`config.mk`:
```
export PLATFORM = ihp-sg13g2
export DESIGN_NAME = sync_fifo_vr_flat
export DESIGN_NICKNAME = d
export VERILOG_FILES = /design/src/rtl/sync_fifo_vr_pkg.sv /design/src/rtl/sync_fifo_vr_if.sv /design/src/rtl/sync_fifo_out_stage.sv /design/src/rtl/sync_fifo_vr.sv /design/src/flat_wrapper.sv
export SDC_FILE = /design/constraint.sdc
export NUM_CORES = 1
export LEC_CHECK = 0
export ABC_CLOCK_PERIOD_IN_PS = 1100
export BUFFER_PORTS_ARGS = -buffer_cell sg13g2_buf_2
export CAP_MARGIN = 20
export CELL_PAD_IN_SITES_DETAIL_PLACEMENT = 1
export CELL_PAD_IN_SITES_GLOBAL_PLACEMENT = 1
export CORE_ASPECT_RATIO = 1.2
export CORE_MARGIN = 24
export CORE_UTILIZATION = 45
export DETAILED_ROUTE_END_ITERATION = 10
export PLACE_DENSITY = 0.78
export SLEW_MARGIN = 20
export SYNTH_ARGS = -nofsm -noshare
export SYNTH_HDL_FRONTEND = slang
export SYNTH_SLANG_ARGS = --single-unit
```
`constraint.sdc`:
```
create_clock -name clk -period 1.1 [get_ports clk]
set_input_delay 0.055 -clock clk [delete_from_list [all_inputs] [get_ports clk]]
set_output_delay 0.055 -clock clk [all_outputs]
set_load 0.01 [all_outputs]
```
`src/rtl/sync_fifo_vr_pkg.sv`:
```
// Shared definitions for the sync_fifo_vr streaming FIFO: default sizing,
// a status bundle for monitors/scoreboards and the pointer wrap helper.
package sync_fifo_pkg;

    localparam int DEFAULT_DEPTH   = 32;
    localparam int DEFAULT_OUT_REG = 0;

    typedef struct packed {
        logic empty;
        logic full;
        logic almost_empty;
        logic almost_full;
    } fifo_status_t;

    // Advance a pointer and wrap it explicitly at the last slot, so depths
    // that are not a power of two never index past the array.
    function automatic int wrapInc(input int ptr, input int depth);
        return (ptr >= depth - 1) ? 0 : ptr + 1;
    endfunction

endpackage

```
`src/rtl/sync_fifo_vr_if.sv`:
```
// Valid/ready handshake bundle for sync_fifo_vr: write side (s_*) and
// read side (m_*). The FIFO uses the slave view; the surrounding logic
// (producer and consumer together) uses the master view.
interface sync_fifo_vr_if #(
    parameter type DTYPE = logic [7:0]
);
    logic s_valid;
    logic s_ready;
    DTYPE s_data;
    logic m_valid;
    logic m_ready;
    DTYPE m_data;

    modport slave (
        input  s_valid,
        input  s_data,
        input  m_ready,
        output s_ready,
        output m_valid,
        output m_data
    );

    modport master (
        output s_valid,
        output s_data,
        output m_ready,
        input  s_ready,
        input  m_valid,
        input  m_data
    );
endinterface

```
`src/rtl/sync_fifo_out_stage.sv`:
```
// Registered output stage for sync_fifo_vr. Holds the head word in a flop
// so m_data/m_valid come straight from registers. It refills whenever it is
// empty or being popped and the memory behind it has a word available.
module sync_fifo_out_stage #(
    parameter type DTYPE = logic [7:0]
) (
    input  logic clk,
    input  logic rst_n,
    input  logic flush,
    input  logic i_memAvail,
    input  DTYPE i_memData,
    input  logic i_ready,
    output logic o_load,
    output logic o_valid,
    output DTYPE o_data
);

    logic r_valid;
    DTYPE r_data;

    // A load consumes the memory head; the parent advances its read pointer on it.
    assign o_load  = (!r_valid || i_ready) && i_memAvail && !flush;
    assign o_valid = r_valid;
    assign o_data  = r_data;

    // Valid flag: set on a load, cleared when popped with nothing behind it or on flush.
    always_ff @(posedge clk or negedge rst_n) begin
        if (!rst_n) begin
            r_valid <= 1'b0;
        end else if (flush) begin
            r_valid <= 1'b0;
        end else if (o_load) begin
            r_valid <= 1'b1;
        end else if (i_ready) begin
            r_valid <= 1'b0;
        end
    end

    // Payload register; its contents are meaningless while r_valid is low.
    always_ff @(posedge clk) begin
        if (o_load) begin
            r_data <= i_memData;
        end
    end

endmodule

```
`src/rtl/sync_fifo_vr.sv`:
```
// sync_fifo_vr: single-clock valid/ready FIFO with arbitrary depth,
// programmable almost-full/almost-empty flags, synchronous flush and an
// optional registered output stage (OUT_REG = 1).
// Optional feature macro: SYNC_FIFO_WMARK_EN adds wmark_clr / max_count,
// a peak-occupancy watermark.
module sync_fifo_vr
    import sync_fifo_pkg::*;
#(
    parameter type DTYPE      = logic [7:0],
    parameter int  FIFO_DEPTH = DEFAULT_DEPTH,
    parameter int  ADDR_WIDTH = $clog2(FIFO_DEPTH),
    parameter int  OUT_REG    = DEFAULT_OUT_REG
) (
    input  logic                  clk,
    input  logic                  rst_n,
    input  logic                  flush,
    sync_fifo_vr_if.slave         bus,
    input  logic [ADDR_WIDTH:0]   af_thresh,
    input  logic [ADDR_WIDTH:0]   ae_thresh,
    output logic [ADDR_WIDTH:0]   count,
    output logic                  almost_full,
    output logic                  almost_empty
`ifdef SYNC_FIFO_WMARK_EN
    ,
    input  logic                  wmark_clr,
    output logic [ADDR_WIDTH:0]   max_count
`endif
);

    localparam int                CW        = ADDR_WIDTH + 1;
    localparam logic [ADDR_WIDTH:0] DEPTH_CNT = CW'(FIFO_DEPTH);

    DTYPE                  r_mem [FIFO_DEPTH];
    logic [ADDR_WIDTH-1:0] r_wrPtr;
    logic [ADDR_WIDTH-1:0] r_rdPtr;
    logic [ADDR_WIDTH:0]   r_count;

    fifo_status_t w_status;
    logic         w_push;
    logic         w_pop;
    logic         w_memRead;
    logic         w_mValid;
    DTYPE         w_mData;
    DTYPE         w_memData;

    // Status decoded from the registered count; thresholds act immediately.
    always_comb begin
        w_status              = '0;
        w_status.empty        = (r_count == '0);
        w_status.full         = (r_count == DEPTH_CNT);
        w_status.almost_empty = (r_count <= ae_thresh);
        w_status.almost_full  = (r_count >= af_thresh);
    end

    // s_ready depends only on state, never on m_ready, so a full FIFO
    // refuses a write even when a pop happens in the same cycle.
    assign bus.s_ready  = !w_status.full;
    assign w_push       = bus.s_valid && !w_status.full;
    assign w_pop        = w_mValid && bus.m_ready;
    assign bus.m_valid  = w_mValid;
    assign bus.m_data   = w_mData;
    assign w_memData    = r_mem[r_rdPtr];

    assign count        = r_count;
    assign almost_full  = w_status.almost_full;
    assign almost_empty = w_status.almost_empty;

    generate
        if (OUT_REG != 0) begin : g_outReg
            logic w_oValid;
            logic w_load;
            logic w_memAvail;

            // count includes the output register, so memory holds count - ovalid words.
            assign w_memAvail = (r_count > CW'(w_oValid));

            sync_fifo_out_stage #(
                .DTYPE (DTYPE)
            ) u_outStage (
                .clk        (clk),
                .rst_n      (rst_n),
                .flush      (flush),
                .i_memAvail (w_memAvail),
                .i_memData  (w_memData),
                .i_ready    (bus.m_ready),
                .o_load     (w_load),
                .o_valid    (w_oValid),
                .o_data     (w_mData)
            );

            assign w_memRead = w_load;
            assign w_mValid  = w_oValid;
        end else begin : g_combOut
            assign w_memRead = w_pop;
            assign w_mValid  = !w_status.empty;
            assign w_mData   = w_memData;
        end
    endgenerate

    // Storage write; a push in a flush cycle is discarded.
    always_ff @(posedge clk) begin
        if (w_push && !flush) begin
            r_mem[r_wrPtr] <= bus.s_data;
        end
    end

    // Pointers and occupancy; flush takes priority over any push/pop.
    always_ff @(posedge clk or negedge rst_n) begin
        if (!rst_n) begin
            r_wrPtr <= '0;
            r_rdPtr <= '0;
            r_count <= '0;
        end else if (flush) begin
            r_wrPtr <= '0;
            r_rdPtr <= '0;
            r_count <= '0;
        end else begin
            if (w_push) begin
                r_wrPtr <= ADDR_WIDTH'(wrapInc(int'(r_wrPtr), FIFO_DEPTH));
            end
            if (w_memRead) begin
                r_rdPtr <= ADDR_WIDTH'(wrapInc(int'(r_rdPtr), FIFO_DEPTH));
            end
            if (w_push && !w_pop) begin
                r_count <= r_count + CW'(1);
            end else if (w_pop && !w_push && !w_status.empty) begin
                r_count <= r_count - CW'(1);
            end
        end
    end

`ifdef SYNC_FIFO_WMARK_EN
    logic [ADDR_WIDTH:0] r_maxCount;

    // Peak occupancy, trailing count by one cycle; clear/flush restart it at the current count.
    always_ff @(posedge clk or negedge rst_n) begin
        if (!rst_n) begin
            r_maxCount <= '0;
        end else if (flush || wmark_clr) begin
            r_maxCount <= r_count;
        end else if (r_count > r_maxCount) begin
            r_maxCount <= r_count;
        end
    end

    assign max_count = r_maxCount;
`endif

endmodule

```
`src/flat_wrapper.sv`:
```
// flat-port wrapper written by rule: the top's interface ports become plain ports
module sync_fifo_vr_flat import sync_fifo_pkg::*;
#(
    parameter type DTYPE      = logic [7:0],
    parameter int  FIFO_DEPTH = DEFAULT_DEPTH,
    parameter int  ADDR_WIDTH = $clog2(FIFO_DEPTH),
    parameter int  OUT_REG    = DEFAULT_OUT_REG
)
  (clk, rst_n, flush, af_thresh, ae_thresh, count, almost_full, almost_empty, bus_s_valid, bus_s_data, bus_m_ready, bus_s_ready, bus_m_valid, bus_m_data);
  sync_fifo_vr_if #(.DTYPE(DTYPE)) bus_i ();
  input  logic clk;
  input  logic rst_n;
  input  logic flush;
  input  logic [ADDR_WIDTH:0] af_thresh;
  input  logic [ADDR_WIDTH:0] ae_thresh;
  output logic [ADDR_WIDTH:0] count;
  output logic almost_full;
  output logic almost_empty;
  input wire logic [$bits(bus_i.s_valid)-1:0] bus_s_valid;
  input wire logic [$bits(bus_i.s_data)-1:0] bus_s_data;
  input wire logic [$bits(bus_i.m_ready)-1:0] bus_m_ready;
  output wire logic [$bits(bus_i.s_ready)-1:0] bus_s_ready;
  output wire logic [$bits(bus_i.m_valid)-1:0] bus_m_valid;
  output wire logic [$bits(bus_i.m_data)-1:0] bus_m_data;
  assign bus_i.s_valid = bus_s_valid;
  assign bus_i.s_data = bus_s_data;
  assign bus_i.m_ready = bus_m_ready;
  assign bus_s_ready = bus_i.s_ready;
  assign bus_m_valid = bus_i.m_valid;
  assign bus_m_data = bus_i.m_data;
  sync_fifo_vr #(.DTYPE(DTYPE), .FIFO_DEPTH(FIFO_DEPTH), .ADDR_WIDTH(ADDR_WIDTH), .OUT_REG(OUT_REG)) u_core (.clk(clk), .rst_n(rst_n), .flush(flush), .bus(bus_i), .af_thresh(af_thresh), .ae_thresh(ae_thresh), .count(count), .almost_full(almost_full), .almost_empty(almost_empty));
endmodule
```
[Yosys cells after proc, flatten, opt, wreduce, memory -nomap -nowiden]
Memory sizes are Yosys's and may differ from the RTL's.
Cells that the tools add are included.
Word-level totals
  RAM bits: 256
  bits in registers: 16
  memories kept: 1
  logic and storage cells: 39
Memories
  u_core.r_mem: words 32, width 8, read ports 1, clocked after Yosys merged registers in 0, wr ports 1, line sync_fifo_vr.sv:33  | DTYPE r_mem [FIFO_DEPTH];
Operators by class
  add/sub/neg operators: 4
  multiplexer cells: 11
  reduce and logical (&&, ||, !) cells: 15
  eq/ne operators: 1
  magnitude comparators: 4
Operator list (count)
  $mux 5: 6
  $mux 6: 3
  $add 5x1->5 const B: 2
  $ge 5x5->1 const B: 2
  $add 6x1->6 const B: 1
  $eq 6x6->1 const B: 1
  $ge 6x6->1: 1
  $le 6x6->1: 1
  $logic_and 1x1->1: 6
  $logic_not 6->1: 1
  $sub 6x1->6 const B: 1
  $logic_not 1->1: 5
  $reduce_bool 2->1: 2
  $reduce_bool 3->1: 1
  $mux 1: 2

[Logic depth before layout (Yosys ltp)]
Gate-level depths: netlist of run 1.
  word-level depth: 9
  depth in mapped cells: 9

[Least setup slack after synthesis of run 1]
OpenSTA, ideal clock, no wires.
  path type: reg2reg
  from: reg u_core.r_count[1] (netlist: u_core.count[1])
  to: reg u_core.r_count[4] (netlist: u_core.count[4])
  slack: -0.147 ns
  buffers on the path: 3
  clock period less this slack: 1.247 ns
  setup time: 0.122 ns
  cell stages (with the launch flop): 9
  data arrival time: 1.125 ns
  path through: dfrbpq_1 > buf_8 > or3_2 > buf_8 > o21ai_1 > buf_4 > a221oi_1 > nor2b_1 > mux2_1
Between the ends
  cells in the longest elaborated chain, start to end: 7
Ends and longest elaborated chain
  start, declared: line sync_fifo_vr.sv:36  | logic [ADDR_WIDTH:0] r_count;
  start signal, assigned: line sync_fifo_vr.sv:125  | r_count <= r_count + CW'(1);
  start signal, assigned: line sync_fifo_vr.sv:127  | r_count <= r_count - CW'(1);
  branches (longest 7 deep; another with $sub 6x1->6)
Several ways; the timed one is not identified. The select of a mux whose other input is x is not followed.
A chain may end at the register's enable or synchronous reset.

[Worst setup path after layout of run 1]
  from: reg u_core.r_rdPtr[2]
  to: out bus_m_data[3]
Between the ends
  cells in the longest elaborated chain, start to end: 1
Ends and longest elaborated chain
  start, declared: line sync_fifo_vr.sv:35  | logic [ADDR_WIDTH-1:0] r_rdPtr;
  start signal, assigned: line sync_fifo_vr.sv:122  | r_rdPtr <= ADDR_WIDTH'(wrapInc(int'(r_rdPtr), FIFO_DEPTH));
  $mem_v2 32x8
  end, declared: line flat_wrapper.sv:24  | output wire logic [$bits(bus_i.m_data)-1:0] bus_m_data;
No other way between the ends.

==> impl_metrics.ini, run 1 <==
[drt]
drt_wl_total_microns = 51000
drtIter0Drc = 425
wl_per_cell_microns = 33.2
vias_per_cell = 5.85
first_pass_iters = 4
antenna_left = 0
dr_total_vias = 9001
post-route-drc-count = 0

[place]
gp_congestion = 0.488
dpl-instance-area_sq_mm = 0.0280
port_buffers = 42
hpwl_microns = 35800
placedCellCount = 1443

[yosys]
synthCells = 1028
syn_area_per_cell_sq_um = 24.0
ys_warn_count = 1
ys_types = 33
ys_seq_area_frac = 0.541
ys_ff_latch = 272
synth_area_sq_mm = 0.0246

[floorplanning]
die_x_microns = 262
placementRows = 67
initial_utilization = 0.456
die_h_microns = 304
core_sq_mm = 0.0540
die_area_sq_mm = 0.0796
ios = 43
taps = 0

[clocking]
clk_path_buf_depth = 3
clockRootBuffer = buf_8
clkTransAtPathRegs_ns = 0.03
cts_sinks = 272
clk_latency_ns = 0.31
cts_made_buffers = 43
cts_tree = done
htree_levels = 3

[layout]
final_cells = 1538
layout-drive-gt1-share = 0.202
final-seq-area_sq_mm = 0.0133
stdcell_area_sq_mm = 0.0312
nets = 1559
utilization = 0.579
multi_input_area_sq_mm = 0.0101
n_antenna_cell = 0
syn2layout_area_growth_pct = 26.9
fill_cells = 3162

[grt]
antenna_found_initial = 0
grt_pass1_vias = 9861
grt_pass1_wl_microns = 75400
gr-total-overflow = 0
grt_max_degree = 9
grtUsageTotal = 0.0822

[timing]
finalCritPeriodShare = 1.59
fmax_mhz = 572
hold_viol = 0
setup-tns-final_ns = -33.91
whs_ns = 0.0486
timing.final.ws_setup_ns = -0.650
rsz0062_at_grt = yes
setup_viol = 277
slew_viol_final = 0
drv_fanout = 0
fin_skew_ns = 0.00620
min_period_ns = 1.75
max_slew_margin = 0.852
max_slew.worst_pin.slew_ns = 0.370

[critical_path]
r2r_slack_ns = -0.19
crit_arrival_ns = 1.69
critPathRequiredTime_ns = 1.04
crit_start = u_core.r_rdPtr[2]$_DFFE_PN0P_
worstSetupStartpointType = flip-flop
crit_fanout = 8
crit_path_end_kind = primary output
reg2reg_from = u_core.count[0]$_DFFE_PN0P_
critical_path_class = flip-flop to primary output

[worst_hold_path]
hold_class = primary input to flip-flop
hold_start = flush

[job]
cap_viol_max_count = 0

[status]
violations = negative setup slack
status = finished with violations

[power_and_ir_drop]
ir_drop_uv = 13200
cellPowerDensity_mw_per_mm2 = 884
cellLeakagePower_uw = 1.51
## layout make-up
| cell class | count | share of cell area |
|---|---|---|
| timing repair buffer | 318 | 0.122 |
| sequential | 272 | 0.427 |
| tie | 256 | 0.0595 |
| multi-input combinational | 631 | 0.325 |
| inverter | 12 | 0.00232 |
| clock buffer | 49 | 0.0649 |
## power by group
part	switching, uW	internal [uW]	total, uW
clock network	2950	5860	8810
logic	2170	2350	4520
registers	213	14100	14300
total	5330	22300	27600
## synth_stat cells
cell | n | area [sq um]
nor2b_1 | 11 | 99.8
a21oi_1 | 11 | 99.8
buf_8 | 32 | 755
xnor2_1 | 7 | 102
nor4_1 | 14 | 152
nor3_2 | 1 | 16.3
or3_2 | 2 | 29.0
buf_4 | 15 | 218
a22oi_1 | 4 | 43.4
tiehi | 1 | 7.26
mux4_1 | 36 | 1370
mux2_1 | 333 | 6040
nor2_2 | 1 | 10.9
and3_1 | 4 | 50.8
a221oi_1 | 9 | 131
xor2_1 | 2 | 29.0
dfrbpq_1 | 272 | 13300
nor2_1 | 84 | 610
a21o_1 | 2 | 25.4
nand2_1 | 43 | 312
or2_1 | 2 | 18.1
buf_2 | 21 | 191
dlygate4sd2_1 | 1 | 14.5
nand2b_1 | 14 | 127
buf_1 | 43 | 312
inv_1 | 12 | 65.3
nand3_1 | 14 | 127
nand3b_1 | 2 | 25.4
or2_2 | 1 | 10.9
nor3_1 | 8 | 72.6
and2_1 | 4 | 36.3
o21ai_1 | 21 | 191
or3_1 | 1 | 12.7
## cells in the final DEF, fill, tap and decap left out, drive strengths merged, types with 14 or more instances in the layout
cell type and instances:
mux2 333, nand2b 14, nor4 14, tiehi 256, nand2 43, nor2 85, buf 362, dfrbpq 272
o21ai 21, nand3 14, mux4 36
## metrics by stage
stage | setup WS, ns | total power [uW]
4_1_cts | -0.647 | 27500
3_3_place_gp | -0.361 | 18100
6_report | -0.650 | 27600
5_1_grt | -0.788 | 28400
3_5_place_dp | -0.390 | 18100
2_1_floorplan | -0.103 | 16700
## per-layer routing
metal,part of all wire,wire length [microns],track usage
Metal2,0.60,30600,0.225
Metal5,0,0,0
Metal3,0.38,19400,0.114
Metal4,0.020,1030,0.00167
## worst max-delay path, cell delays in order (launching register included)
cell and delay (ns):
dfrbpq_2 0.22, buf_8 0.11, buf_1 0.09, buf_8 0.08, buf_16 0.07, buf_8 0.07
mux4_1 0.23, a22oi_1 0.13, a21oi_1 0.12, or2_1 0.16, buf_2 0.10
## cell families after synthesis
logic type      count (synthesis)  share of synthesized area
compound gates                 47                     0.0199
xor+xnor                        9                    0.00530
buf+inv                       124                     0.0631
flops                         272                      0.541
mux                           369                      0.301
other cells                     1                   0.000295
simple gates                  206                     0.0695
## sequential cells by signal, indices dropped and copies added (netlist names)
| register | flops |
|---|---|
| u_core.r_mem | 256 |
| u_core.count | 6 |
| u_core.r_rdPtr | 5 |
| u_core.r_wrPtr | 5 |
## what timing repair did
item                                    in CTS  in global routing
endpoints found under the setup margin     255                282
setup buffers                               32                 19
hold buffers                                 5                  0
pin swaps                                   37                 28
gates resized for setup                     94                 42
hold endpoints to repair                    11                  0
gates cloned                                 0                  0
## path summary, 6_finish.rpt
path | end | depth (start not counted)
setup / recovery | bus_m_data[3] | 10
hold / removal | u_core.count[1]$_DFFE_PN0P_ | 3
setup reg to reg | u_core.r_mem[16][4]$_DFFE_PP_ | 8
hold reg to reg | u_core.r_mem[3][2]$_DFFE_PP_ | 1
max in group asynchronous | u_core.r_rdPtr[0]$_DFFE_PN0P_ | 2
min in group asynchronous | u_core.count[3]$_DFFE_PN0P_ | 2
(Power assumes the default switching activity.)
==> run 2, diff against run 1 <==
- PLACE_DENSITY: 0.78 -> 0.8
==> impl_metrics.ini, run 2 (synthesis gave the netlist of run 1 again) <==
[status]
status = finished with violations
violations = negative setup slack

[critical_path]
crit_family = buffers and inverters
worstSetupStartpointType = flip-flop
critical_path_class = flip-flop to primary output
r2r-end = u_core.r_mem[7][7]$_DFFE_PP_
reg2reg_depth = 5
crit_arrival_ns = 1.73
path_buf_inv = 4
r2r_slack_ns = -0.19
max_stage_delay_ns = 0.25
path_cells = buf_16 -> buf_4 -> mux2_1 -> nor2_1 -> nor4_1 -> buf_2 -> a221oi_1 -> nand2_1 -> buf_2
path_common_cell = buf_2
crit_fanout = 8
crit_slowest_cell = a221oi_1
critPathRequiredTime_ns = 1.04
reg2reg_from = u_core.r_wrPtr[2]$_DFFE_PN0P_
crit_path_end_kind = primary output

[drt]
antenna_left = 0
vias_per_cell = 6.06
drt_wl_total_microns = 52900
wl_per_cell_microns = 34.9
drtIter0Drc = 491
first_pass_iters = 5
post-route-drc-count = 0
dr_total_vias = 9192

[grt]
grtUsageTotal = 0.0839
grt_max_degree = 9
antenna_found_initial = 0
gr-total-overflow = 0
grt_pass1_wl_microns = 76700
grt_pass1_vias = 9700

[timing]
max_slew_margin = 0.853
timing.final.ws_setup_ns = -0.687
fin_skew_ns = 0.00510
finalCritPeriodShare = 1.62
drv_fanout = 0
slew_viol_final = 0
max_slew.worst_pin.slew_ns = 0.369
min_period_ns = 1.79
setup_viol = 280
rsz0062_at_grt = yes
whs_ns = 0.0387
fmax_mhz = 560
hold_viol = 0

[floorplanning]
ios = 43
die_x_microns = 262
initial_utilization = 0.456
placementRows = 67
taps = 0
core_sq_mm = 0.0540
die_h_microns = 304
die_area_sq_mm = 0.0796

[layout]
largest-register = u_core.r_mem
final_cells = 1516
syn2layout_area_growth_pct = 26.4
mostFrequentLayoutCell = mux2_1
nets = 1537
largest_reg_flops = 256
n_antenna_cell = 0
stdcell_area_sq_mm = 0.0311
layout-drive-gt1-share = 0.198
mostFrequentLayoutCells = mux2_1, dfrbpq_1, tiehi, buf_1, buf_8

[worst_hold_path]
whs_endpoint = u_core.r_mem[29][3]$_DFFE_PP_
hold_depth = 2
hold_start = bus_s_data[3]
hold_class = primary input to flip-flop

[clocking]
clk_path_buf_depth = 3
htree_levels = 3
cts_tree = done
clkTransAtPathRegs_ns = 0.03
clk_latency_ns = 0.31
cts_made_buffers = 43
clockRootBuffer = buf_8
cts_sinks = 272

[place]
dpl-instance-area_sq_mm = 0.0279
hpwl_microns = 36500
placedCellCount = 1437
port_buffers = 42
gp_congestion = 0.496

[power_and_ir_drop]
ir_drop_uv = 21800
cellLeakagePower_uw = 1.52
cellPowerDensity_mw_per_mm2 = 894

[job]
cap_viol_max_count = 0
## run 2: report_power, final
group | switching (uW) | total [uW] | internal, uW
Clock | 2990 | 8850 | 5860
Combinational | 2200 | 4670 | 2470
Sequential | 216 | 14300 | 14100
## run 2: layout make-up
cell class | instances | area, sq um
fill | 3154 | 22800
timing repair buffer | 296 | 3760
multi-input combinational | 631 | 10100
inverter | 12 | 81.6
clock buffer | 49 | 2030
sequential | 272 | 13300
tie | 256 | 1860
## run 2: stage by stage
step                total power [uW]  TNS (ns)  utilization  worst slack (ns)
floorplan                      16700    -10.15            -            -0.103
global placement               18200    -24.87        0.518            -0.569
detailed placement             18300    -33.44        0.518            -0.562
CTS                            27600    -30.29        0.568            -0.682
global route                   28600    -55.36        0.577            -0.772
finish                         27800    -36.50        0.577            -0.687
## run 2: worst max-delay path by stage
stage / startpoint / endpoint / slack (ns) / cells past startpoint
floorplan: u_core.count[2]$_DFFE_PN0P_ / u_core.count[4]$_DFFE_PN0P_ / -0.10 / 8
CTS: u_core.r_rdPtr[2]$_DFFE_PN0P_ / bus_m_data[4] / -0.68 / 7
finish: u_core.r_rdPtr[2]$_DFFE_PN0P_ / bus_m_data[0] / -0.69 / 9
detailed placement: u_core.r_rdPtr[2]$_DFFE_PN0P_ / bus_m_data[4] / -0.56 / 9
global route: u_core.r_rdPtr[2]$_DFFE_PN0P_ / bus_m_data[0] / -0.77 / 9
global placement: u_core.r_rdPtr[2]$_DFFE_PN0P_ / bus_m_data[4] / -0.57 / 9
## run 2: what timing repair did
action                                 4_1_cts  5_1_grt
hold buffers                                 1        1
gates cloned                                 0        0
setup buffers                               22       14
pin swaps                                   36       35
endpoints found under the hold margin        3        1
resized for setup                           92       51
setup endpoints to repair                  278      284
## run 2: routing by layer
| layer | vias to the layer above | GRT usage | routed length [microns] |
|---|---|---|---|
| Metal1 | 4615 | - | - |
| Metal2 | 4388 | 0.231 | 31700 |
| Metal3 | 187 | 0.115 | 19700 |
| Metal4 | 2 | 0.00183 | 1520 |
| Metal5 | - | 0 | 1 |
==> run 3, diff against run 2 <==
==> constraint.sdc (replaced) <==
create_clock -name clk -period 1.1 [get_ports clk]
set_input_delay 0.22 -clock clk [delete_from_list [all_inputs] [get_ports clk]]
set_output_delay 0.22 -clock clk [all_outputs]
set_load 0.01 [all_outputs]
==> impl_metrics.ini, run 3 (synthesis gave the netlist of run 1 again) <==
[status]
status = finished with violations
violations = negative setup slack

[power_and_ir_drop]
ir_drop_uv = 12900
comb_power_share = 0.168
p_int_uw = 22400
p_clk_frac = 0.319
swShare = 0.196
power.switching_uw = 5470
cellPowerDensity_mw_per_mm2 = 874
p_seq_frac = 0.513
cellLeakagePower_uw = 1.48

[grt]
gr-total-overflow = 0
grtUsageTotal = 0.0887
grt_pass1_wl_microns = 80600
grt_max_degree = 9
grt_pass1_vias = 10081
antenna_found_initial = 0

[timing]
fin_skew_ns = 0.00750
slew_viol_final = 0
max_slew.worst_pin.slew_ns = 0.289
setup_viol = 282
drv_fanout = 0
setup-tns-final_ns = -51.85
min_period_ns = 1.82
fmax_mhz = 550
rsz0062_at_grt = yes
hold_viol = 0
timing.final.ws_setup_ns = -0.718
max_slew_margin = 0.885
finalCritPeriodShare = 1.65

[floorplanning]
placementRows = 67
die_h_microns = 304
taps = 0
initial_utilization = 0.456
die_area_sq_mm = 0.0796
core_sq_mm = 0.0540
die_x_microns = 262
ios = 43

[critical_path]
reg2reg_from = u_core.count[2]$_DFFE_PN0P_
crit_family = multiplexers
reg2reg_depth = 11
crit_fanout = 7
crit_slowest_cell = a221oi_1
max_stage_delay_ns = 0.26
path_cells = buf_2 -> buf_8 -> mux4_1 -> mux2_2 -> a221oi_1 -> nand2_1 -> buf_2
crit_path_end_kind = primary output
critical_path_class = flip-flop to primary output
worstSetupStartpointType = flip-flop
path_buf_inv = 3
path_common_cell = buf_2
crit_arrival_ns = 1.60
crit_start = u_core.r_rdPtr[2]$_DFFE_PN0P_
critPathRequiredTime_ns = 0.88
cp.depth = 7

[clocking]
clkTransAtPathRegs_ns = 0.03
clk_path_buf_depth = 3
clk_latency_ns = 0.30
cts-hold-fix-buffers = 0
clockRootBuffer = buf_8
cts_sinks = 272
cts_made_buffers = 43
cts_tree = done
htree_levels = 3

[layout]
stdcell_area_sq_mm = 0.0319
final-seq-area_sq_mm = 0.0133
n_antenna_cell = 0
fill_cells = 3127
layout-drive-gt1-share = 0.206
syn2layout_area_growth_pct = 29.5
multi_input_area_sq_mm = 0.0101
largest-register = u_core.r_mem
largest_reg_flops = 256
mostFrequentLayoutCell = mux2_1
nets = 1619
mostFrequentLayoutCells = mux2_1, dfrbpq_1, tiehi, buf_1, buf_2

[drt]
metal3WireLength_microns = 20100
antenna_left = 0
wl_metal4_microns = 2270
drtIter0Drc = 552
wl_metal2_microns = 32700
drt_wl_total_microns = 55100
wl_per_cell_microns = 34.5
vias_per_cell = 6.02
post-route-drc-count = 0
first_pass_iters = 5
dr_total_vias = 9621

[place]
port_buffers = 42
gp_congestion = 0.489
hpwl_microns = 37400
dpl-instance-area_sq_mm = 0.0287

[job]
cap_viol_max_count = 0

[worst_hold_path]
hold_class = primary input to async pin
==> run 3: worst paths after layout <==
check / to / slack [ns]
max: bus_m_data[4] / -0.72
min: u_core.r_wrPtr[1]$_DFFE_PN0P_ / 0.1
max reg2reg: u_core.r_mem[25][5]$_DFFE_PP_ / -0.24
min reg2reg: u_core.r_mem[4][1]$_DFFE_PP_ / 0.32
max in group asynchronous: u_core.r_rdPtr[3]$_DFFE_PN0P_ / 0.69
min in group clk: u_core.r_mem[20][4]$_DFFE_PP_ / 0.16
==> run 3: timing repair <==
item | in CTS | in global routing
endpoints found under the setup margin | 276 | 287
setup buffers | 17 | 20
gates resized for setup | 90 | 65
pin swaps | 38 | 40
==> run 3: power groups by stage <==
stage / logic [uW] / clock network (uW) / registers [uW]
floorplan: 2410 / 0 / 14300
global placement: 3790 / 0 / 14400
detailed placement: 3850 / 0 / 14400
CTS: 4380 / 8910 / 14300
global route: 5060 / 9270 / 14300
finish: 4690 / 8900 / 14300
==> run 3: layout make-up <==
| class | count | area share |
|---|---|---|
| timing repair buffer | 378 | 0.140 |
| multi-input combinational | 631 | 0.318 |
| clock buffer | 49 | 0.0635 |
| inverter | 12 | 0.00210 |
| sequential | 272 | 0.418 |
| tie | 256 | 0.0582 |
==> run 3: stage by stage <==
stage / util / setup slack, ns / total power [uW] / cells / hold slack [ns]
4_1_cts: 0.581 / -0.714 / 27600 / 1583 / 0.0734
3_5_place_dp: 0.531 / -0.527 / 18200 / 1521 / 0.310
6_report: 0.591 / -0.718 / 27900 / 1598 / 0.0982
2_1_floorplan: - / -0.103 / 16700 / 1283 / 0.299
3_3_place_gp: 0.531 / -0.492 / 18200 / 1520 / 0.308
5_1_grt: 0.591 / -0.813 / 28700 / 1598 / 0.0647
==> run 3: routing by layer <==
layer / vias to the layer above / track usage / part of all wire
Metal5: - / 0 / 0.00016
Metal4: 2 / 0.000485 / 0.041
Metal3: 248 / 0.116 / 0.37
Metal2: 4601 / 0.252 / 0.59
Metal1: 4770 / - / -
